This design was run with a modified .lib file in place of the original IHP SG13G2 PDK's. Gate delays, capacitances and power were changed (see the excerpt below), so these are not the results of the original IHP SG13G2. The PDK's .lef, .gds and wire RC files are unchanged.

**src/rtl/eka_mem_arbiter_if.sv**
```systemverilog
// Bus bundle between the Eka core's fetch/load-store ports, the arbiter and the memory.
// Requests are held high until granted; each grant yields exactly one rvalid pulse later.
interface eka_mem_arbiter_if #(
   parameter int ADDR_WIDTH = 32
);
   logic                  i_req;
   logic [ADDR_WIDTH-1:0] i_addr;
   logic                  i_gnt;
   logic                  i_rvalid;
   logic [31:0]           i_rdata;

   logic                  d_req;
   logic                  d_we;
   logic [ADDR_WIDTH-1:0] d_addr;
   logic [31:0]           d_wdata;
   logic                  d_gnt;
   logic                  d_rvalid;
   logic [31:0]           d_rdata;

   logic                  m_req;
   logic                  m_we;
   logic [ADDR_WIDTH-1:0] m_addr;
   logic [31:0]           m_wdata;
   logic                  m_ack;
   logic [31:0]           m_rdata;

   // Arbiter side.
   modport slave (
      input  i_req, i_addr, d_req, d_we, d_addr, d_wdata, m_ack, m_rdata,
      output i_gnt, i_rvalid, i_rdata, d_gnt, d_rvalid, d_rdata,
      output m_req, m_we, m_addr, m_wdata
   );

   // Core and memory side.
   modport master (
      output i_req, i_addr, d_req, d_we, d_addr, d_wdata, m_ack, m_rdata,
      input  i_gnt, i_rvalid, i_rdata, d_gnt, d_rvalid, d_rdata,
      input  m_req, m_we, m_addr, m_wdata
   );
endinterface

```
**src/rtl/eka_mem_arbiter.sv**
```systemverilog
// Shares one single-port, variable-latency memory between instruction fetch and load/store.
// Data wins by default; a streak counter hands the memory to a waiting fetch every STREAK_MAX data grants.
module eka_mem_arbiter #(
   parameter int ADDR_WIDTH = 32,
   parameter int STREAK_MAX = 4
) (
   input  logic               clk,
   input  logic               reset,
   eka_mem_arbiter_if.slave   bus,
   output logic               dbg_state
);

   typedef enum logic {
      IDLE = 1'b0,
      BUSY = 1'b1
   } state_t;

   localparam logic [3:0] STREAK_LIM = 4'(STREAK_MAX);
   localparam logic       OWNER_I    = 1'b0;
   localparam logic       OWNER_D    = 1'b1;

   state_t                state_q;
   state_t                state_d;
   logic                  owner_q;
   logic [3:0]            streak_q;
   logic                  i_gnt;
   logic                  d_gnt;

   logic                  m_req_q;
   logic                  m_we_q;
   logic [ADDR_WIDTH-1:0] m_addr_q;
   logic [31:0]           m_wdata_q;
   logic                  i_rvalid_q;
   logic                  d_rvalid_q;
   logic [31:0]           i_rdata_q;
   logic [31:0]           d_rdata_q;

   always_ff @(posedge clk) begin
      if (reset) begin
         state_q <= IDLE;
      end else begin
         state_q <= state_d;
      end
   end

   // Grants exist only in IDLE, so a waiting request simply stays high through BUSY.
   always_comb begin
      state_d = state_q;
      i_gnt   = 1'b0;
      d_gnt   = 1'b0;
      case (state_q)
         IDLE: begin
            if (bus.d_req && !(bus.i_req && streak_q == STREAK_LIM)) begin
               d_gnt = 1'b1;
            end else if (bus.i_req) begin
               i_gnt = 1'b1;
            end
            if (i_gnt || d_gnt) begin
               state_d = BUSY;
            end
         end
         BUSY: begin
            if (bus.m_ack) begin
               state_d = IDLE;
            end
         end
         default: state_d = IDLE;
      endcase
   end

   always_ff @(posedge clk) begin
      if (reset) begin
         owner_q    <= OWNER_I;
         streak_q   <= 4'd0;
         m_req_q    <= 1'b0;
         m_we_q     <= 1'b0;
         m_addr_q   <= '0;
         m_wdata_q  <= 32'd0;
         i_rvalid_q <= 1'b0;
         d_rvalid_q <= 1'b0;
         i_rdata_q  <= 32'd0;
         d_rdata_q  <= 32'd0;
      end else begin
         i_rvalid_q <= 1'b0;
         d_rvalid_q <= 1'b0;

         if (d_gnt) begin
            owner_q   <= OWNER_D;
            m_req_q   <= 1'b1;
            m_we_q    <= bus.d_we;
            m_addr_q  <= bus.d_addr;
            m_wdata_q <= bus.d_wdata;
            // A data grant with fetch waiting is only possible below the limit.
            if (bus.i_req) begin
               streak_q <= streak_q + 4'd1;
            end
         end else if (i_gnt) begin
            owner_q   <= OWNER_I;
            m_req_q   <= 1'b1;
            m_we_q    <= 1'b0;
            m_addr_q  <= bus.i_addr;
            m_wdata_q <= 32'd0;
            streak_q  <= 4'd0;
         end

         if (state_q == BUSY && bus.m_ack) begin
            m_req_q <= 1'b0;
            m_we_q  <= 1'b0;
            if (owner_q == OWNER_D) begin
               d_rvalid_q <= 1'b1;
               d_rdata_q  <= m_we_q ? 32'd0 : bus.m_rdata;
            end else begin
               i_rvalid_q <= 1'b1;
               i_rdata_q  <= bus.m_rdata;
            end
         end
      end
   end

   assign bus.i_gnt    = i_gnt;
   assign bus.d_gnt    = d_gnt;
   assign bus.i_rvalid = i_rvalid_q;
   assign bus.d_rvalid = d_rvalid_q;
   assign bus.i_rdata  = i_rdata_q;
   assign bus.d_rdata  = d_rdata_q;
   assign bus.m_req    = m_req_q;
   assign bus.m_we     = m_we_q;
   assign bus.m_addr   = m_addr_q;
   assign bus.m_wdata  = m_wdata_q;
   assign dbg_state    = state_q;

endmodule

```
**src/flat_wrapper.sv**
```systemverilog
// flat-port wrapper written by rule: the top's interface ports become plain ports
module eka_mem_arbiter_flat 
#(
   parameter int ADDR_WIDTH = 32,
   parameter int STREAK_MAX = 4
)
  (clk, reset, dbg_state, bus_i_req, bus_i_addr, bus_d_req, bus_d_we, bus_d_addr, bus_d_wdata, bus_m_ack, bus_m_rdata, bus_i_gnt, bus_i_rvalid, bus_i_rdata, bus_d_gnt, bus_d_rvalid, bus_d_rdata, bus_m_req, bus_m_we, bus_m_addr, bus_m_wdata);
  eka_mem_arbiter_if #(.ADDR_WIDTH(ADDR_WIDTH)) bus_i ();
  input  logic clk;
  input  logic reset;
  output logic dbg_state;
  input wire logic [$bits(bus_i.i_req)-1:0] bus_i_req;
  input wire logic [$bits(bus_i.i_addr)-1:0] bus_i_addr;
  input wire logic [$bits(bus_i.d_req)-1:0] bus_d_req;
  input wire logic [$bits(bus_i.d_we)-1:0] bus_d_we;
  input wire logic [$bits(bus_i.d_addr)-1:0] bus_d_addr;
  input wire logic [$bits(bus_i.d_wdata)-1:0] bus_d_wdata;
  input wire logic [$bits(bus_i.m_ack)-1:0] bus_m_ack;
  input wire logic [$bits(bus_i.m_rdata)-1:0] bus_m_rdata;
  output wire logic [$bits(bus_i.i_gnt)-1:0] bus_i_gnt;
  output wire logic [$bits(bus_i.i_rvalid)-1:0] bus_i_rvalid;
  output wire logic [$bits(bus_i.i_rdata)-1:0] bus_i_rdata;
  output wire logic [$bits(bus_i.d_gnt)-1:0] bus_d_gnt;
  output wire logic [$bits(bus_i.d_rvalid)-1:0] bus_d_rvalid;
  output wire logic [$bits(bus_i.d_rdata)-1:0] bus_d_rdata;
  output wire logic [$bits(bus_i.m_req)-1:0] bus_m_req;
  output wire logic [$bits(bus_i.m_we)-1:0] bus_m_we;
  output wire logic [$bits(bus_i.m_addr)-1:0] bus_m_addr;
  output wire logic [$bits(bus_i.m_wdata)-1:0] bus_m_wdata;
  assign bus_i.i_req = bus_i_req;
  assign bus_i.i_addr = bus_i_addr;
  assign bus_i.d_req = bus_d_req;
  assign bus_i.d_we = bus_d_we;
  assign bus_i.d_addr = bus_d_addr;
  assign bus_i.d_wdata = bus_d_wdata;
  assign bus_i.m_ack = bus_m_ack;
  assign bus_i.m_rdata = bus_m_rdata;
  assign bus_i_gnt = bus_i.i_gnt;
  assign bus_i_rvalid = bus_i.i_rvalid;
  assign bus_i_rdata = bus_i.i_rdata;
  assign bus_d_gnt = bus_i.d_gnt;
  assign bus_d_rvalid = bus_i.d_rvalid;
  assign bus_d_rdata = bus_i.d_rdata;
  assign bus_m_req = bus_i.m_req;
  assign bus_m_we = bus_i.m_we;
  assign bus_m_addr = bus_i.m_addr;
  assign bus_m_wdata = bus_i.m_wdata;
  eka_mem_arbiter #(.ADDR_WIDTH(ADDR_WIDTH), .STREAK_MAX(STREAK_MAX)) u_core (.clk(clk), .reset(reset), .bus(bus_i), .dbg_state(dbg_state));
endmodule
```
**config.mk**
```make
export PLATFORM = ihp-sg13g2
export DESIGN_NAME = eka_mem_arbiter_flat
export DESIGN_NICKNAME = d
export VERILOG_FILES = /design/src/rtl/eka_mem_arbiter_if.sv /design/src/rtl/eka_mem_arbiter.sv /design/src/flat_wrapper.sv
export SDC_FILE = /design/constraint.sdc
export NUM_CORES = 1
export LEC_CHECK = 0
export BUFFER_PORTS_ARGS = -buffer_cell sg13g2_buf_2
export CAP_MARGIN = 30
export CORE_MARGIN = 18
export CORE_UTILIZATION = 40
export DETAILED_ROUTE_END_ITERATION = 10
export LIB_FILES = /design/modified/sg13g2_stdcell_typ_1p20V_25C.lib
export MAX_ROUTING_LAYER = Metal4
export PLACE_DENSITY = 0.69
export SYNTH_ARGS = -nofsm -noshare
export SYNTH_HDL_FRONTEND = slang
export SYNTH_SLANG_ARGS = --single-unit
export TNS_END_PERCENT = 30
```
**constraint.sdc**
```tcl
create_clock -name clk -period 0.8 [get_ports clk]
set_input_delay 0.16 -clock clk [delete_from_list [all_inputs] [get_ports clk]]
set_output_delay 0.16 -clock clk [all_outputs]
set_load 0.02 [all_outputs]
```
**ihp-sg13g2_excerpts/config.mk**
```make
# Some lines of ihp-sg13g2/config.mk
# The design's config.mk overrides what is set with ?=.
export DONT_USE_CELLS += \
sg13g2_lgcp_1 \
sg13g2_sighold \
sg13g2_slgcp_1 \
sg13g2_dfrbp_2
export MIN_ROUTING_LAYER    ?= Metal2
export MAX_ROUTING_LAYER    ?= Metal5
```
**ihp-sg13g2_excerpts/tech.lef**
```lef
# Some lines of ihp-sg13g2/lef/sg13g2_tech.lef
LAYER Metal1
  TYPE ROUTING ;
  DIRECTION HORIZONTAL ;
  PITCH 0.42 ;
  WIDTH 0.16 ;
END Metal1
LAYER Metal2
  TYPE ROUTING ;
  DIRECTION VERTICAL ;
  PITCH 0.48 ;
  WIDTH 0.20 ;
END Metal2
LAYER Metal3
  TYPE ROUTING ;
  DIRECTION HORIZONTAL ;
  PITCH 0.42 ;
  WIDTH 0.20 ;
END Metal3
LAYER Metal4
  TYPE ROUTING ;
  DIRECTION VERTICAL ;
  PITCH 0.48 ;
  WIDTH 0.20 ;
END Metal4
LAYER Metal5
  TYPE ROUTING ;
  DIRECTION HORIZONTAL ;
  PITCH 0.42 ;
  WIDTH 0.20 ;
END Metal5
# Some lines of ihp-sg13g2/lef/sg13g2_stdcell.lef
SITE CoreSite
  CLASS CORE ;
  SIZE 0.48 BY 3.78 ;
END CoreSite
```
**ihp-sg13g2_excerpts/setRC.tcl**
```tcl
# Some lines of ihp-sg13g2/setRC.tcl
# kohm/um and pF/um, for estimates until the routed wires are extracted.
set_layer_rc -layer Metal2 -resistance 2.53519E-03 -capacitance 1.69121E-04
set_layer_rc -layer Metal3 -resistance 1.54329E-03 -capacitance 1.82832E-04
set_layer_rc -layer Metal4 -resistance 6.31424E-04 -capacitance 1.66454E-04
set_layer_rc -layer Metal5 -resistance 6.84051E-04 -capacitance 8.57431E-05
set_wire_rc -signal -resistance 2.07259E-03 -capacitance 1.73072E-04
set_wire_rc -clock -resistance 2.48603E-03 -capacitance 1.44812E-04
```
**ihp-sg13g2_excerpts/modified/cells.lib**
```liberty
/* modified .lib (not the original values) */
/* An excerpt, not the whole library; the values are the modified ones that the flow read. It holds,
   for a selection of cell families, the type with the most total area after synthesis of the first
   run. It also covers part of the worst setup path after layout of the first run. Delay tables are
   given for some arcs of that path, cut to the rows and columns near its slews and loads. Further
   tables are examples, with their first few index points only. Other cells, attributes and tables
   are omitted. */
/* /design/modified/sg13g2_stdcell_typ_1p20V_25C.lib (modified) */
library (sg13g2_stdcell_typ_1p20V_25C) {
  delay_model : table_lookup;
  capacitive_load_unit (1,pf);
  leakage_power_unit : "1pW";
  time_unit : "1ns";
  voltage_unit : "1V";
  nom_voltage : 1.2;
  power_lut_template (POWER_7x7ds1) {
    variable_1 : input_transition_time;
    variable_2 : total_output_net_capacitance;
  }
  lu_table_template (TIMING_DELAY_7x7ds1) {
    variable_1 : input_net_transition;
    variable_2 : total_output_net_capacitance;
  }
  power_lut_template (passive_POWER_7x1ds1) {
    variable_1 : input_transition_time;
  }
  cell (sg13g2_a21oi_1) {
    area : 9.072;
    pin (Y) {
      direction : "output";
      function : "!((A1*A2)+B1)";
      max_capacitance : 0.3;
      timing () {
        related_pin : "A1";
        timing_sense : negative_unate;
        timing_type : combinational;
        cell_rise (TIMING_DELAY_7x7ds1) {
          index_1 ("0.0186, 0.0966");
          index_2 ("0.001, 0.0234, 0.039");
          values ( \
            "0.0426883, 0.16262, 0.24455", \
            "0.0661095, 0.192157, 0.274473" \
          );
        }
      }
    }
    pin (A1) {
      direction : "input";
      capacitance : 0.00328517;
    }
    pin (A2) {
      direction : "input";
      capacitance : 0.00332394;
    }
    pin (B1) {
      direction : "input";
      capacitance : 0.00313734;
    }
  }
  cell (sg13g2_a221oi_1) {
    area : 14.5152;
    cell_leakage_power : 208.37;
    pin (Y) {
      direction : "output";
      function : "!((A1*A2)+(B1*B2)+C1)";
      max_capacitance : 0.3;
    }
    pin (A1) {
      direction : "input";
      capacitance : 0.00323354;
    }
    pin (A2) {
      direction : "input";
      capacitance : 0.00327269;
    }
    pin (B1) {
      direction : "input";
      capacitance : 0.00318774;
    }
    pin (B2) {
      direction : "input";
      capacitance : 0.00329244;
    }
    pin (C1) {
      direction : "input";
      capacitance : 0.00311293;
    }
  }
  cell (sg13g2_and2_1) {
    area : 9.072;
    cell_leakage_power : 185.774;
    pin (X) {
      direction : "output";
      function : "(A*B)";
      max_capacitance : 0.3;
      timing () {
        related_pin : "A";
        timing_sense : positive_unate;
        timing_type : combinational;
        cell_rise (TIMING_DELAY_7x7ds1) {
          index_1 ("0.0186, 0.0966, 0.174");
          index_2 ("0.001, 0.0234");
          values ( \
            "0.0470712, 0.0959082", \
            "0.0699259, 0.119454", \
            "0.0849238, 0.135038" \
          );
        }
      }
    }
    pin (A) {
      direction : "input";
      capacitance : 0.00294937;
    }
    pin (B) {
      direction : "input";
      capacitance : 0.0029419;
    }
  }
  cell (sg13g2_buf_1) {
    area : 7.2576;
    cell_leakage_power : 133.484;
    pin (X) {
      direction : "output";
      function : "A";
      max_capacitance : 0.3;
    }
    pin (A) {
      direction : "input";
      capacitance : 0.00312348;
    }
  }
  cell (sg13g2_buf_2) {
    area : 9.072;
    pin (X) {
      direction : "output";
      function : "A";
      max_capacitance : 0.6;
      timing () {
        related_pin : "A";
        timing_sense : positive_unate;
        timing_type : combinational;
        cell_rise (TIMING_DELAY_7x7ds1) {
          index_1 ("0.0966, 0.174");
          index_2 ("0.001, 0.0468");
          values ( \
            "0.0579752, 0.102128", \
            "0.0729945, 0.118066" \
          );
        }
      }
    }
    pin (A) {
      direction : "input";
      capacitance : 0.00361458;
    }
  }
  cell (sg13g2_dfrbpq_1) {
    area : 48.9888;
    cell_leakage_power : 872.982;
    pin (Q) {
      direction : "output";
      function : "IQ";
      max_capacitance : 0.3;
    }
    pin (CLK) {
      direction : "input";
      capacitance : 0.00365598;
      internal_power () {
        rise_power (passive_POWER_7x1ds1) {
          index_1 ("0.0186, 0.0966, 0.174");
          values ( \
            "0.013698, 0.013219, 0.0132518" \
          );
        }
      }
    }
    pin (D) {
      direction : "input";
      capacitance : 0.0018739;
    }
    pin (RESET_B) {
      direction : "input";
      capacitance : 0.00671439;
    }
    ff (IQ,IQN) {
      clear : "RESET_B'";
      clocked_on : "CLK";
      next_state : "D";
    }
  }
  cell (sg13g2_dfrbpq_2) {
    area : 50.8032;
    pin (Q) {
      direction : "output";
      function : "IQ";
      max_capacitance : 0.6;
      timing () {
        related_pin : "CLK";
        timing_sense : non_unate;
        timing_type : rising_edge;
        cell_fall (TIMING_DELAY_7x7ds1) {
          index_1 ("0.0186, 0.0966, 0.174");
          index_2 ("0.001, 0.0468");
          values ( \
            "0.113421, 0.155835", \
            "0.138974, 0.181338", \
            "0.156188, 0.198549" \
          );
        }
      }
    }
    pin (CLK) {
      direction : "input";
      capacitance : 0.00366836;
    }
    pin (D) {
      direction : "input";
      capacitance : 0.00187873;
    }
    pin (RESET_B) {
      direction : "input";
      capacitance : 0.00677255;
    }
    ff (IQ,IQN) {
      clear : "RESET_B'";
      clocked_on : "CLK";
      next_state : "D";
    }
  }
  cell (sg13g2_inv_1) {
    area : 5.4432;
    cell_leakage_power : 85.0543;
    pin (Y) {
      direction : "output";
      function : "!(A)";
      max_capacitance : 0.3;
      timing () {
        related_pin : "A";
        timing_sense : negative_unate;
        timing_type : combinational;
        cell_rise (TIMING_DELAY_7x7ds1) {
          index_1 ("0.0186, 0.0966");
          index_2 ("0.001, 0.0234, 0.039");
          values ( \
            "0.0162461, 0.0670686, 0.101228", \
            "0.0314684, 0.100629, 0.13615" \
          );
        }
      }
      internal_power () {
        related_pin : "A";
        rise_power (POWER_7x7ds1) {
          index_1 ("0.0186, 0.0966");
          index_2 ("0.001, 0.0234, 0.039");
          values ( \
            "0.00154874, 0.00199158, 0.00198549", \
            "0.00154828, 0.00174507, 0.00182326" \
          );
        }
      }
    }
    pin (A) {
      direction : "input";
      capacitance : 0.00346961;
    }
  }
  cell (sg13g2_nand2_1) {
    area : 7.2576;
    cell_leakage_power : 99.1196;
    pin (Y) {
      direction : "output";
      function : "!(A*B)";
      max_capacitance : 0.3;
      internal_power () {
        related_pin : "B";
        rise_power (POWER_7x7ds1) {
          index_1 ("0.0186, 0.0966");
          index_2 ("0.001, 0.0234, 0.039");
          values ( \
            "0.00164961, 0.00177438, 0.00175351", \
            "0.0015206, 0.00165926, 0.00166365" \
          );
        }
      }
    }
    pin (A) {
      direction : "input";
      capacitance : 0.00366513;
    }
    pin (B) {
      direction : "input";
      capacitance : 0.00378221;
    }
  }
  cell (sg13g2_nand3_1) {
    area : 9.072;
    pin (Y) {
      direction : "output";
      function : "!(A*B*C)";
      max_capacitance : 0.3;
      timing () {
        related_pin : "A";
        timing_sense : negative_unate;
        timing_type : combinational;
        cell_fall (TIMING_DELAY_7x7ds1) {
          index_1 ("0.0186, 0.0966");
          index_2 ("0.001, 0.0234");
          values ( \
            "0.0373402, 0.153207", \
            "0.0590075, 0.184519" \
          );
        }
      }
    }
    pin (A) {
      direction : "input";
      capacitance : 0.00365731;
    }
    pin (B) {
      direction : "input";
      capacitance : 0.00382205;
    }
    pin (C) {
      direction : "input";
      capacitance : 0.00378355;
    }
  }
  cell (sg13g2_nor2_2) {
    area : 10.8864;
    pin (Y) {
      direction : "output";
      function : "!(A+B)";
      max_capacitance : 0.3;
      timing () {
        related_pin : "A";
        timing_sense : negative_unate;
        timing_type : combinational;
        cell_rise (TIMING_DELAY_7x7ds1) {
          index_1 ("0.0186, 0.0966, 0.174");
          index_2 ("0.001, 0.0234, 0.039");
          values ( \
            "0.0224549, 0.0605357, 0.0863892", \
            "0.035755, 0.0780319, 0.104339", \
            "0.0425165, 0.0916161, 0.119458" \
          );
        }
      }
    }
    pin (A) {
      direction : "input";
      capacitance : 0.00737022;
    }
    pin (B) {
      direction : "input";
      capacitance : 0.00711749;
    }
  }
  cell (sg13g2_nor2b_1) {
    area : 9.072;
    cell_leakage_power : 243.582;
    pin (Y) {
      direction : "output";
      function : "!(A+!B_N)";
      max_capacitance : 0.3;
    }
    pin (A) {
      direction : "input";
      capacitance : 0.00371282;
    }
    pin (B_N) {
      direction : "input";
      capacitance : 0.00287773;
    }
  }
  cell (sg13g2_o21ai_1) {
    area : 9.072;
    cell_leakage_power : 158.3;
    pin (Y) {
      direction : "output";
      function : "!((A1+A2)*B1)";
      max_capacitance : 0.3;
      timing () {
        related_pin : "A1";
        timing_sense : negative_unate;
        timing_type : combinational;
        cell_rise (TIMING_DELAY_7x7ds1) {
          index_1 ("0.0186, 0.0966, 0.174");
          index_2 ("0.001, 0.0234");
          values ( \
            "0.0461206, 0.154303", \
            "0.0657903, 0.176662", \
            "0.07858, 0.195798" \
          );
        }
      }
    }
    pin (A1) {
      direction : "input";
      capacitance : 0.00448416;
    }
    pin (A2) {
      direction : "input";
      capacitance : 0.004443;
    }
    pin (B1) {
      direction : "input";
      capacitance : 0.00426881;
    }
  }
  cell (sg13g2_or2_1) {
    area : 9.072;
    cell_leakage_power : 187.279;
    pin (X) {
      direction : "output";
      function : "(A+B)";
      max_capacitance : 0.3;
      timing () {
        related_pin : "A";
        timing_sense : positive_unate;
        timing_type : combinational;
        cell_rise (TIMING_DELAY_7x7ds1) {
          index_1 ("0.0186, 0.0966");
          index_2 ("0.001, 0.0234");
          values ( \
            "0.0496027, 0.10766", \
            "0.0823068, 0.140825" \
          );
        }
      }
    }
    pin (A) {
      direction : "input";
      capacitance : 0.00244406;
    }
    pin (B) {
      direction : "input";
      capacitance : 0.00227415;
    }
  }
  cell (sg13g2_tiehi) {
    area : 7.2576;
    cell_leakage_power : 88.2605;
    pin (L_HI) {
      direction : "output";
      function : "1";
    }
  }
  cell (sg13g2_xnor2_1) {
    area : 14.5152;
    cell_leakage_power : 227.877;
    pin (Y) {
      direction : "output";
      function : "!(A^B)";
      max_capacitance : 0.3;
      timing () {
        related_pin : "A";
        timing_sense : non_unate;
        timing_type : combinational;
        cell_rise (TIMING_DELAY_7x7ds1) {
          index_1 ("0.0186, 0.0966");
          index_2 ("0.001, 0.0234");
          values ( \
            "0.0446048, 0.15286", \
            "0.067189, 0.179238" \
          );
        }
      }
    }
    pin (A) {
      direction : "input";
      capacitance : 0.00550935;
    }
    pin (B) {
      direction : "input";
      capacitance : 0.00498654;
    }
  }
}
```
The following results are with the modified .lib, not the original.
======== Word-level counts from Yosys, hierarchy flattened ========
Cells that the tools add are included.
word-level totals
  register bits ........................... 138
  input port bits ......................... 134
  output and inout bits ................... 135
  word-level logic and storage cells ...... 53
operators by class
  add/sub/neg operators ................... 1
  eq/ne operators ......................... 2
  multiplexer cells ....................... 25
  bitwise operators ....................... 3
  reduce and logical (&&, ||, !) cells .... 11
operator list
  kind                   number
  $mux W32               5
  $mux W1                16
  $mux W4                3
  $reduce_and A2 Y1      3
  $add A4 B1 Y4 const B  1
  $eq A4 B3 Y1 const B   1
  $reduce_or A2 Y1       2
  $logic_and A1 B1 Y1    3
  $not A1 Y1             3
  $ne A2 B2 Y1 const B   1
  $pmux W1 S2            1
  $reduce_bool A2 Y1     1
  $logic_not A1 Y1       1
  $logic_or A1 B1 Y1     1

======== Depth between registers and ports, before layout ========
Gate-level depths: netlist of the first run.
  depth after elaboration ................. 9
  depth in mapped cells ................... 7
  depth with buffers taken out ............ 5

======== Worst setup path after synthesis of the first run ========
No wires, ideal clock.
  path kind ............................... register -> output
  start point ............................. register u_core.state_q, in the netlist u_core.dbg_state
  end point ............................... output bus_i_gnt
  data arrival time ....................... 0.584 ns
  required time ........................... 0.640 ns
  path slack .............................. 0.056 ns
  stages on the path, launching flop included .. 6
  buffers on the path ..................... 3
  cell sequence ........................... dfrbpq_1 > buf_2 > nand2b_1 > a21oi_1 > buf_2 > buf_2
between the ends
  cells in the longest elaborated chain, start to end .. 1
RTL lines
  element                   RTL line               text
  start: declaration        eka_mem_arbiter.sv:22  state_t state_q;
  start signal: assignment  eka_mem_arbiter.sv:42  state_q <= state_d;
  $mux W1                   eka_mem_arbiter.sv:51  case (state_q)
  end: declaration          flat_wrapper.sv:20     output wire logic [$bits(bus_i.i_gnt)-1:0] bus_i_gnt;
No other way between the ends.

======== Worst setup path after layout of the first run ========
  start point ............................. register u_core.streak_q[3]
  end point ............................... output bus_i_gnt
between the ends
  cells in the longest elaborated chain, start to end .. 7
RTL lines
  element                   RTL line               text
  start: declaration        eka_mem_arbiter.sv:25  logic [3:0] streak_q;
  start signal: assignment  eka_mem_arbiter.sv:95  streak_q <= streak_q + 4'd1;
  $eq A4 B3 Y1              eka_mem_arbiter.sv:53  if (bus.d_req && !(bus.i_req && streak_q == STREAK_LIM)) begin
  $logic_and A1 B1 Y1       eka_mem_arbiter.sv:53
  $logic_not A1 Y1          eka_mem_arbiter.sv:53
  $logic_and A1 B1 Y1       eka_mem_arbiter.sv:53
  $mux W1                   eka_mem_arbiter.sv:53
  $mux W1 (2 in a row)      eka_mem_arbiter.sv:51
No other way between the ends. The select of a mux whose other input is x is not followed.

======== The excerpt's cells in the synthesized netlist of the first run ========
cells by type
  cell type         number  area (um2)
  dfrbpq_1          138     6760.5
  nand2_1           102     740.3
  inv_1             134     729.4
  o21ai_1           69      626.0
  a221oi_1          32      464.5
  a21oi_1           38      344.7
  buf_1             22      159.7
  buf_2             15      136.1
  nor2b_1           4       36.3
  and2_1            3       27.2
  nand3_1           3       27.2
  or2_1             3       27.2
  xnor2_1           1       14.5
  nor2_2            1       10.9
  tiehi             1       7.3
  other types (12)  51      552.2
  all cells         617     10663.8

======== Slew, load and delay along the final worst setup path of the first run ========
Extracted parasitics: loads include the wires, and delays are computed at the effective capacitance, not at the whole load.
start of the path
  path kind ............................... register -> output
  launch clock arrival .................... 0.2426 ns
arcs
  cell type  timing arc  transitions   input wire delay (ns)  input transition (ns)  output load (pF)  arc delay (ns)  arrival at the output (ns)
  dfrbpq_2   CLK to Q    rise to fall  0.0000                 0.0166                 0.0175            0.1280          0.3706
  nor2_2     A to Y      fall to rise  0.0001                 0.0269                 0.0122            0.0431          0.4137
  buf_1      A to X      rise to rise  0.0001                 0.0377                 0.0074            0.0474          0.4613
  nand3_1    A to Y      rise to fall  0.0002                 0.0244                 0.0098            0.0847          0.5461
  a21oi_1    A1 to Y     fall to rise  0.0001                 0.0879                 0.0098            0.1129          0.6591
  buf_2      A to X      rise to rise  0.0002                 0.0985                 0.0288            0.0846          0.7438
  buf_8      A to X      rise to rise  0.0011                 0.0430                 0.0244            0.0476          0.7925
end of the path
  data arrival time ....................... 0.7929 ns
  required time ........................... 0.6400 ns
  path slack .............................. -0.1529 ns

The following results are with the modified .lib, not the original.
==> metrics.cfg, run 1 <==
[logic_synthesis]
netlist_area_um2 = 10700
synth_cells = 617
avgSynthCellArea_um2 = 17.3
yosysUniqueCellTypes = 27
yosysWarningCount = 1
ys_ff_latch = 138
synth_top_area_share_pct = 63.4
seq_area_frac_synth_pct = 63.4
synth_top_area_cell = dfrbpq_1
synth_area_leaders = dfrbpq_1 63%, nand2_1 6.9%, inv_1 6.8%

[floorplan]
coreArea_um2 = 25800
fp.dieH_um = 199
start_util_pct = 41.3
die-area_um2 = 39700
taps = 0
die_w_um = 199
rows = 42
ios = 269

[critical_path]
crit_slowest_cell = dfrbpq_2
start_kind = register
crit_buf_inv = 3
required_ns = 0.64
cp-startpoint = u_core.streak_q[3]
timing.rr.start = u_core.streak_q[3]
path_max_fanout = 3
ff2ff_path_depth = 8
r2r-end = u_core.bus.m_addr[5]
crit_arrival_ns = 0.79
crit_cells = 6
crit_path_max_incr_delay_ns = 0.13
cp_top_family = buffers and inverters
cp-endpoint = bus_i_gnt
path_cells = nor2_2, buf_1, nand3_1, a21oi_1, buf_2, buf_8
endpoint_kind = primary output
timing.reg2reg.setup_slack_ns = -0.07
worstSetupPathType = register to primary output

[drt]
via_per_inst = 4.96
dr_wl_metal4_um = 517
wl_um = 27800
via_count = 5569
drt-metal2-wl_um = 14600
drc_errors = 0
ant_nets = 0
wl_metal3_um = 12700
drt-pass1-iter-count = 4
wl_per_cell_um = 24.8
drtIter0Drc = 207

[sta]
finalHoldViolCount = 0
setup_viol = 31
setup_slack_ns = -0.153
drv_fanout = 1
grt_setup_unrepaired = yes
tightest_slew_ns = 0.195
drv_slew = 0
min_period_ns = 0.953
slew_headroom_pct = 92.2
finalClockSkew_ns = 0.00356
setup_tns_ns = -1.26
max_freq_mhz = 1050
finalCritPeriodShare_pct = 119

[finish]
post-route-util_pct = 63.2
fill_cells = 1307
final_common_cell = buf_2
synthToLayoutAreaGrowth_pct = 53.1
drive_gt1_share_pct = 34.0
nNetsFinal = 1248
n_antenna_cell = 0
layout_common_cells = 294 x buf_2, 138 x tiehi, 134 x dfrbpq_1

[place]
io_buffers = 268
place_hpwl_um = 22100
place.gp.congestion = 0.780

[worst_hold_path]
hp-class = input pin to register

[global_routing]
grt_max_degree = 17
first_global_vias = 5973
gr-usage-all-layers_pct = 12.8
grt-ovfl-total = 0
grt_pass1_wl_um = 41400
antenna_found_initial = 0

[clock_network]
cts_tree = done
cts-htree-levels = 5
clockBufferDepth = 3
clock_latency_ns = 0.24
cts.sinks = 138
numCtsBuffers = 49
clkSlewWorstSetupHoldPaths_ns = 0.02
cts_root_buf = buf_8

[flow_run]
max_cap_violations = 0

[power]
vdd_drop_max_v = 0.0164
power_density_nw_per_um2 = 1640
leakage_nw = 1060

[outcome]
outcome = finished with violations
violations = max-fanout violations, negative setup slack

## layer usage
metal,track usage (%),up-vias,part of all wire [%]
Metal3,15.2,74,46
Metal2,22.4,2516,52
Metal5,-,-,0
Metal1,-,2979,-
Metal4,0.280,0,1.9
## cells by family (layout without fill, tap and decap cells)
group / after synthesis / after routing / share of synthesized area (%)
AO/OA/AOI/OAI: 172 / 172 / 16.9
XOR/XNOR: 1 / 1 / 0.136
buffers and inverters: 176 / 544 / 10.2
flip-flops: 138 / 138 / 63.4
other: 1 / 138 / 0.0681
AND/OR/NAND/NOR: 129 / 129 / 9.39
## repair_timing
item	in CTS	in global routing
gates resized for setup	9	12
hold endpoints to repair	0	0
endpoints found under the setup margin	2	37
hold buffers	0	0
setup buffers	7	6
pin swaps	3	30
## registers in the layout, indices dropped and copies added, names as in the netlist
| name | flops |
|---|---|
| u_core.bus.m_wdata | 32 |
| u_core.bus.d_rvalid | 1 |
| u_core.bus.m_req | 1 |
| u_core.dbg_state | 1 |
| u_core.bus.d_rdata | 32 |
| u_core.streak_q | 4 |
| u_core.bus.m_addr | 32 |
| u_core.bus.i_rvalid | 1 |
| u_core.bus.i_rdata | 32 |
| u_core.bus.m_we | 1 |
| u_core.owner_q | 1 |
## Yosys cell counts
master	count
and2_1	3
nor3_1	1
tiehi	1
xnor2_1	1
dfrbpq_1	138
nor2_1	3
nand2_2	1
or2_1	3
nor3_2	1
nand2_1	102
nor2_2	1
nor2b_1	4
a221oi_1	32
nand3_1	3
nand2b_1	2
buf_1	22
buf_4	3
nor4_1	1
inv_2	2
a22oi_1	32
a21oi_2	1
nand4_1	3
nand3b_1	1
a21oi_1	38
inv_1	134
o21ai_1	69
buf_2	15
## through the flow
stage | area (um2) | worst slack (ns) | total power (W) | hold WS (ns) | std cells
floorplan | 11700 | 0.0561 | 0.0131 | 0.209 | 754
global placement | 14500 | 0.0140 | 0.0142 | 0.194 | 1050
detailed placement | 14500 | -0.00990 | 0.0142 | 0.198 | 1050
CTS | 16200 | -0.105 | 0.0268 | 0.00826 | 1116
global route | 16300 | -0.213 | 0.0273 | 0.0105 | 1122
finish | 16300 | -0.153 | 0.0267 | 0.0347 | 1122
## final cells by class
| type | count | area (um2) | share of cell area (%) |
|---|---|---|---|
| tie | 138 | 1000 | 6.13 |
| multi-input combinational | 302 | 2810 | 17.2 |
| sequential | 138 | 6770 | 41.4 |
| inverter | 136 | 753 | 4.61 |
| timing repair buffer | 349 | 3400 | 20.8 |
| clock buffer | 59 | 1590 | 9.77 |
## worst min path at each step
stage / start / end / slack [ns] / depth (start not counted)
6_report: bus_d_wdata[31] / u_core.bus.m_wdata[31] / 0.03 / 3
2_1_floorplan: u_core.streak_q[1] / u_core.streak_q[1] / 0.21 / 2
3_5_place_dp: u_core.bus.m_wdata[15] / u_core.bus.m_wdata[15] / 0.20 / 2
5_1_grt: bus_d_wdata[2] / u_core.bus.m_wdata[2] / 0.01 / 3
4_1_cts: bus_d_wdata[26] / u_core.bus.m_wdata[26] / 0.008 / 3
3_3_place_gp: u_core.bus.m_wdata[8] / u_core.bus.m_wdata[8] / 0.19 / 2
## worst register-to-register path, stage by stage (launching register included)
cell and delay, ns:
dfrbpq_2 0.13, nor2_2 0.04, buf_1 0.05, nand3_1 0.08, a21oi_1 0.11, buf_2 0.08, buf_2 0.08, buf_1 0.11
a221oi_1 0.09
## power by group
part           total [W]  switching, W  internal [W]
logic            0.00192      0.000970      0.000950
clock network     0.0125       0.00311       0.00936
registers         0.0123      0.000153        0.0122
(Power assumes the default switching activity.)
==> run 2: changes to the inputs <==
- REMOVE_ABC_BUFFERS: default -> 1
The following results are with the modified .lib, not the original.
==> metrics.cfg, run 2 (same netlist as run 1, synthesis figures left out) <==
[global_routing]
grt_pass1_wl_um = 41800  ; was 41400 um
gr-usage-all-layers_pct = 12.9  ; was 12.8%
antenna_found_initial = 0  ; unchanged
busiest_layer = Metal2  ; unchanged
grt_use_metal2_pct = 22.4  ; about the same
grt_max_degree = 17  ; unchanged
grt_use_metal4_pct = 0.134  ; was 0.280%
grtUsagemetal3_pct = 15.4  ; was 15.2%
first_global_vias = 6075  ; was 5973
grt-ovfl-total = 0  ; unchanged

[sta]
drv_fanout = 1  ; unchanged
drv_slew = 0  ; unchanged
min_period_ns = 0.958  ; was 0.953 ns
finalCritPeriodShare_pct = 120  ; was 119%
finalClockSkew_ns = 0.00473  ; was 0.00356 ns
setup_viol = 33  ; was 31
setup_slack_ns = -0.158  ; was -0.153 ns
setup_tns_ns = -1.43  ; was -1.26 ns
grt_setup_unrepaired = yes  ; unchanged
slew_headroom_pct = 94.4  ; was 92.2%
max_freq_mhz = 1040  ; was 1050 MHz
finalHoldViolCount = 0  ; unchanged
tightest_slew_ns = 0.140  ; was 0.195 ns

[critical_path]
crit_arrival_ns = 0.80  ; was 0.79 ns
worstSetupPathType = register to primary output  ; unchanged
path_max_fanout = 3  ; unchanged
required_ns = 0.64  ; about the same
start_kind = register  ; unchanged
endpoint_kind = primary output  ; unchanged

[drt]
drt-pass1-iter-count = 4  ; unchanged
drtIter0Drc = 237  ; was 207
via_count = 5490  ; was 5569
dr_wl_metal4_um = 561  ; was 517 um
wl_um = 27500  ; was 27800 um
via_per_inst = 4.84  ; was 4.96
drc_errors = 0  ; unchanged
wl_metal3_um = 12600  ; was 12700 um
ant_nets = 0  ; unchanged
drt-metal2-wl_um = 14300  ; was 14600 um
wl_per_cell_um = 24.2  ; was 24.8 um

[worst_hold_path]
hp-class = input pin to register  ; unchanged

[finish]
drive_gt1_share_pct = 34.3  ; was 34.0%
final_common_cell = buf_2  ; unchanged
nNetsFinal = 1261  ; was 1248
synthToLayoutAreaGrowth_pct = 53.6  ; was 53.1%
stdcell_count = 1135  ; was 1122
n_antenna_cell = 0  ; unchanged
layout_common_cells = 301 x buf_2, 138 x tiehi, 134 x dfrbpq_1  ; was 294 x buf_2, 138 x tiehi, 134 x dfrbpq_1
fin_area_um2 = 16400  ; was 16300 um2

[power]
pwr-share-comb_pct = 7.2  ; about the same
leakage_nw = 1050  ; was 1060 nW
power_frac_seq_pct = 46.1  ; about the same
sw_frac_of_total_pct = 15.8  ; about the same
p_int_w = 0.0225  ; about the same
p_switching_w = 0.00421  ; was 0.00423 W
power_frac_clock_pct = 46.7  ; about the same
vdd_drop_max_v = 0.0205  ; was 0.0164 V
power_density_nw_per_um2 = 1630  ; was 1640 nW/um2

[clock_network]
clockBufferDepth = 3  ; unchanged
clock_latency_ns = 0.24  ; about the same
numCtsBuffers = 49  ; unchanged
cts_root_buf = buf_8  ; unchanged
cts_tree = done  ; unchanged
ctsHoldBuffers = 0  ; unchanged
cts-htree-levels = 5  ; unchanged
clkSlewWorstSetupHoldPaths_ns = 0.02  ; about the same
cts.sinks = 138  ; unchanged

[floorplan]
start_util_pct = 41.3  ; unchanged
die-area_um2 = 39700  ; unchanged
taps = 0  ; unchanged
fp.dieH_um = 199  ; unchanged
coreArea_um2 = 25800  ; unchanged
die_w_um = 199  ; unchanged
ios = 269  ; unchanged
rows = 42  ; unchanged

[outcome]
violations = max-fanout violations, negative setup slack  ; unchanged
outcome = finished with violations  ; unchanged

[place]
pre_cts_ws_ns = -0.0256  ; was -0.00990 ns
io_buffers = 268  ; unchanged
place_hpwl_um = 21800  ; was 22100 um
place_area_um2 = 14500  ; about the same
placed_cells = 1051  ; was 1050
place.gp.congestion = 0.747  ; was 0.780

[flow_run]
max_cap_violations = 0  ; unchanged

run 2: path summary, 6_finish.rpt:
kind	cells past startpoint	slack (ns)	start	to
worst min register to register	2	0.20	u_core.bus.m_wdata[2]	u_core.bus.m_wdata[2]
worst max register to register	9	-0.07	u_core.streak_q[3]	u_core.bus.m_addr[3]
worst min-delay path	3	0.04	bus_d_wdata[13]	u_core.bus.m_wdata[13]
worst max-delay path	8	-0.16	u_core.streak_q[3]	bus_d_gnt
run 2: timing repair:
| item | CTS | global route |
|---|---|---|
| setup endpoints to repair | 3 | 74 |
| resized for setup | 14 | 14 |
| setup buffers | 39 | 8 |
| pin swaps | 7 | 14 |
run 2: metrics by stage:
| step | power (W) | utilization (%) | hold WS, ns |
|---|---|---|---|
| finish | 0.0267 | 63.4 | 0.0367 |
| global route | 0.0274 | 63.4 | 0.0152 |
| CTS | 0.0268 | 63.6 | 0.0144 |
| detailed placement | 0.0142 | 56.1 | 0.197 |
| global placement | 0.0142 | 56.1 | 0.194 |
| floorplan | 0.0130 | - | 0.195 |
run 2: worst max-delay path: stages, from the launching register on:
cell and delay [ns]:
dfrbpq_2 0.13, nor2_2 0.03, nand4_1 0.12, buf_2 0.07
nand2_2 0.03, buf_2 0.05, inv_4 0.03, buf_8 0.04
buf_8 0.04
run 2: power by group through the flow:
stage | logic, W | registers, W | clock network (W)
finish | 0.00192 | 0.0123 | 0.0125
global route | 0.00207 | 0.0123 | 0.0129
CTS | 0.00191 | 0.0123 | 0.0126
detailed placement | 0.00182 | 0.0124 | 0
global placement | 0.00180 | 0.0124 | 0
floorplan | 0.000507 | 0.0125 | 0
run 2: metal layers:
| layer | part of all wire (%) | vias up |
|---|---|---|
| Metal1 | - | 3013 |
| Metal2 | 52 | 2399 |
| Metal3 | 46 | 78 |
| Metal4 | 2.0 | 0 |
| Metal5 | 0 | - |
run 2: final cells by class:
class	instances	area, um2
clock buffer	59	1590
fill	1323	9460
tie	138	1000
timing repair buffer	362	3440
sequential	138	6770
inverter	136	753
multi-input combinational	302	2820
==> run 3: changes to the inputs <==
- PLACE_DENSITY: 0.69 -> 0.7
The following results are with the modified .lib, not the original.
==> metrics.cfg, run 3 (same netlist as run 1, synthesis figures left out) <==
[drt]
via_per_inst = 4.91  ; was 4.84
drtIter0Drc = 255  ; was 237
drt-pass1-iter-count = 4  ; unchanged
ant_nets = 0  ; unchanged
via_count = 5569  ; was 5490
wl_per_cell_um = 24.4  ; was 24.2 um
wl_um = 27600  ; was 27500 um
drc_errors = 0  ; unchanged

[critical_path]
ff2ff_path_depth = 13  ; was 9
start_kind = register  ; unchanged
crit_slowest_cell = dfrbpq_2  ; unchanged
required_ns = 0.64  ; about the same
path_max_fanout = 2  ; was 3
crit_arrival_ns = 0.74  ; was 0.80 ns
path_cells = nor2_2, nand3_1, a21oi_1, buf_2, buf_8  ; was nor2_2, nand4_1, buf_2, nand2_2, buf_2, inv_4, buf_8, buf_8
worstSetupPathType = register to primary output  ; unchanged
endpoint_kind = primary output  ; unchanged
crit_path_max_incr_delay_ns = 0.12  ; was 0.13 ns

[sta]
drv_slew = 0  ; unchanged
slew_headroom_pct = 92.7  ; was 94.4%
tightest_slew_ns = 0.182  ; was 0.140 ns
finalClockSkew_ns = 0.00466  ; was 0.00473 ns
min_period_ns = 0.901  ; was 0.958 ns
setup_slack_ns = -0.101  ; was -0.158 ns
fin_hold_ws_ns = 0.0349  ; was 0.0367 ns
finalHoldViolCount = 0  ; unchanged
drv_fanout = 1  ; unchanged
finalCritPeriodShare_pct = 113  ; was 120%
grt_setup_unrepaired = yes  ; unchanged
max_freq_mhz = 1110  ; was 1040 MHz
setup_viol = 4  ; was 33

[place]
io_buffers = 268  ; unchanged
place_area_um2 = 14500  ; about the same
placed_cells = 1052  ; was 1051
place_hpwl_um = 21800  ; about the same
place.gp.congestion = 0.732  ; was 0.747

[power]
p_total_w = 0.0267  ; about the same
leakage_nw = 1040  ; was 1050 nW
power_density_nw_per_um2 = 1630  ; about the same
vdd_drop_max_v = 0.0319  ; was 0.0205 V

[flow_run]
max_cap_violations = 0  ; unchanged

[global_routing]
antenna_found_initial = 0  ; unchanged
gr-usage-all-layers_pct = 12.7  ; was 12.9%
first_global_vias = 5978  ; was 6075
grt_pass1_wl_um = 41300  ; was 41800 um
grt_max_degree = 17  ; unchanged
grt-ovfl-total = 0  ; unchanged

[floorplan]
die-area_um2 = 39700  ; unchanged
coreArea_um2 = 25800  ; unchanged
die_w_um = 199  ; unchanged
ios = 269  ; unchanged
rows = 42  ; unchanged
taps = 0  ; unchanged
fp.dieH_um = 199  ; unchanged
start_util_pct = 41.3  ; unchanged

[clock_network]
clkSlewWorstSetupHoldPaths_ns = 0.02  ; about the same
clockBufferDepth = 3  ; unchanged
cts.sinks = 138  ; unchanged
numCtsBuffers = 49  ; unchanged
cts_tree = done  ; unchanged
cts-htree-levels = 5  ; unchanged
clock_latency_ns = 0.24  ; about the same
cts_root_buf = buf_8  ; unchanged

[finish]
fill_cells = 1350  ; was 1323
fin_area_um2 = 16300  ; was 16400 um2
drive_gt1_share_pct = 34.7  ; was 34.3%
post-route-util_pct = 63.2  ; was 63.4%
nNetsFinal = 1260  ; was 1261
synthToLayoutAreaGrowth_pct = 53.1  ; was 53.6%
final_common_cell = buf_2  ; unchanged
layout_common_cells = 313 x buf_2, 138 x tiehi, 134 x dfrbpq_1  ; was 301 x buf_2, 138 x tiehi, 134 x dfrbpq_1
n_antenna_cell = 0  ; unchanged
stdcell_count = 1134  ; was 1135

[outcome]
outcome = finished with violations  ; unchanged
violations = max-fanout violations, negative setup slack  ; unchanged

[worst_hold_path]
worstHoldPathCells = 3  ; unchanged
hp-class = input pin to register  ; unchanged

## run 3: cell count changes in the layout (fill, tap and decap cells not counted), sizes merged
cell / previous run / this run
buf: 421 / 420
## run 3: routing by layer
| layer | wire (um) | GRT usage, % |
|---|---|---|
| Metal5 | 0 | - |
| Metal3 | 12200 | 14.7 |
| Metal2 | 15000 | 22.7 |
| Metal4 | 450 | 0.190 |
## run 3: worst max-delay path, delay by kind of cell, from the launching register on
kind / cells / cell delay [ns]
AOI/OAI and AO/OA: 1 / 0.11
buffers and inverters: 2 / 0.12
and+or+nand+nor: 2 / 0.14
DFF: 1 / 0.12
## run 3: power breakdown
group,internal (W),switching [W]
Sequential,0.0122,0.000151
Combinational,0.000918,0.000948
Clock,0.00936,0.00310
Total,0.0225,0.00420
## run 3: through the flow
step / worst slack (ns) / setup TNS, ns
3_3_place_gp: 0.00640 / 0
4_1_cts: -0.0866 / -0.427
5_1_grt: -0.139 / -1.51
2_1_floorplan: -0.593 / -40.68
3_5_place_dp: -0.0209 / -0.0360
6_report: -0.101 / -0.249
## run 3: layout make-up
cell class | instances | area (um2) | area share (%)
Multi-Input combinational cell | 302 | 2830 | 17.3
Timing Repair Buffer | 361 | 3380 | 20.7
Sequential cell | 138 | 6770 | 41.4
Clock buffer | 59 | 1590 | 9.77
Tie cell | 138 | 1000 | 6.13
Inverter | 136 | 753 | 4.61
## run 3: final timing paths
kind	startpoint	endpoint	slack, ns
worst max register to register	u_core.streak_q[1]	u_core.streak_q[1]	-0.05
worst min register to register	u_core.bus.m_wdata[21]	u_core.bus.m_wdata[21]	0.20
worst max-delay path	u_core.streak_q[0]	bus_i_gnt	-0.10
worst min-delay path	bus_d_wdata[21]	u_core.bus.m_wdata[21]	0.03
## run 3: repair_timing
action | in CTS | in global routing
pin swaps | 5 | 6
gates cloned | 0 | 0
gates resized for setup | 10 | 26
setup endpoints to repair | 2 | 72
setup buffers | 29 | 4
hold buffers | 0 | 0
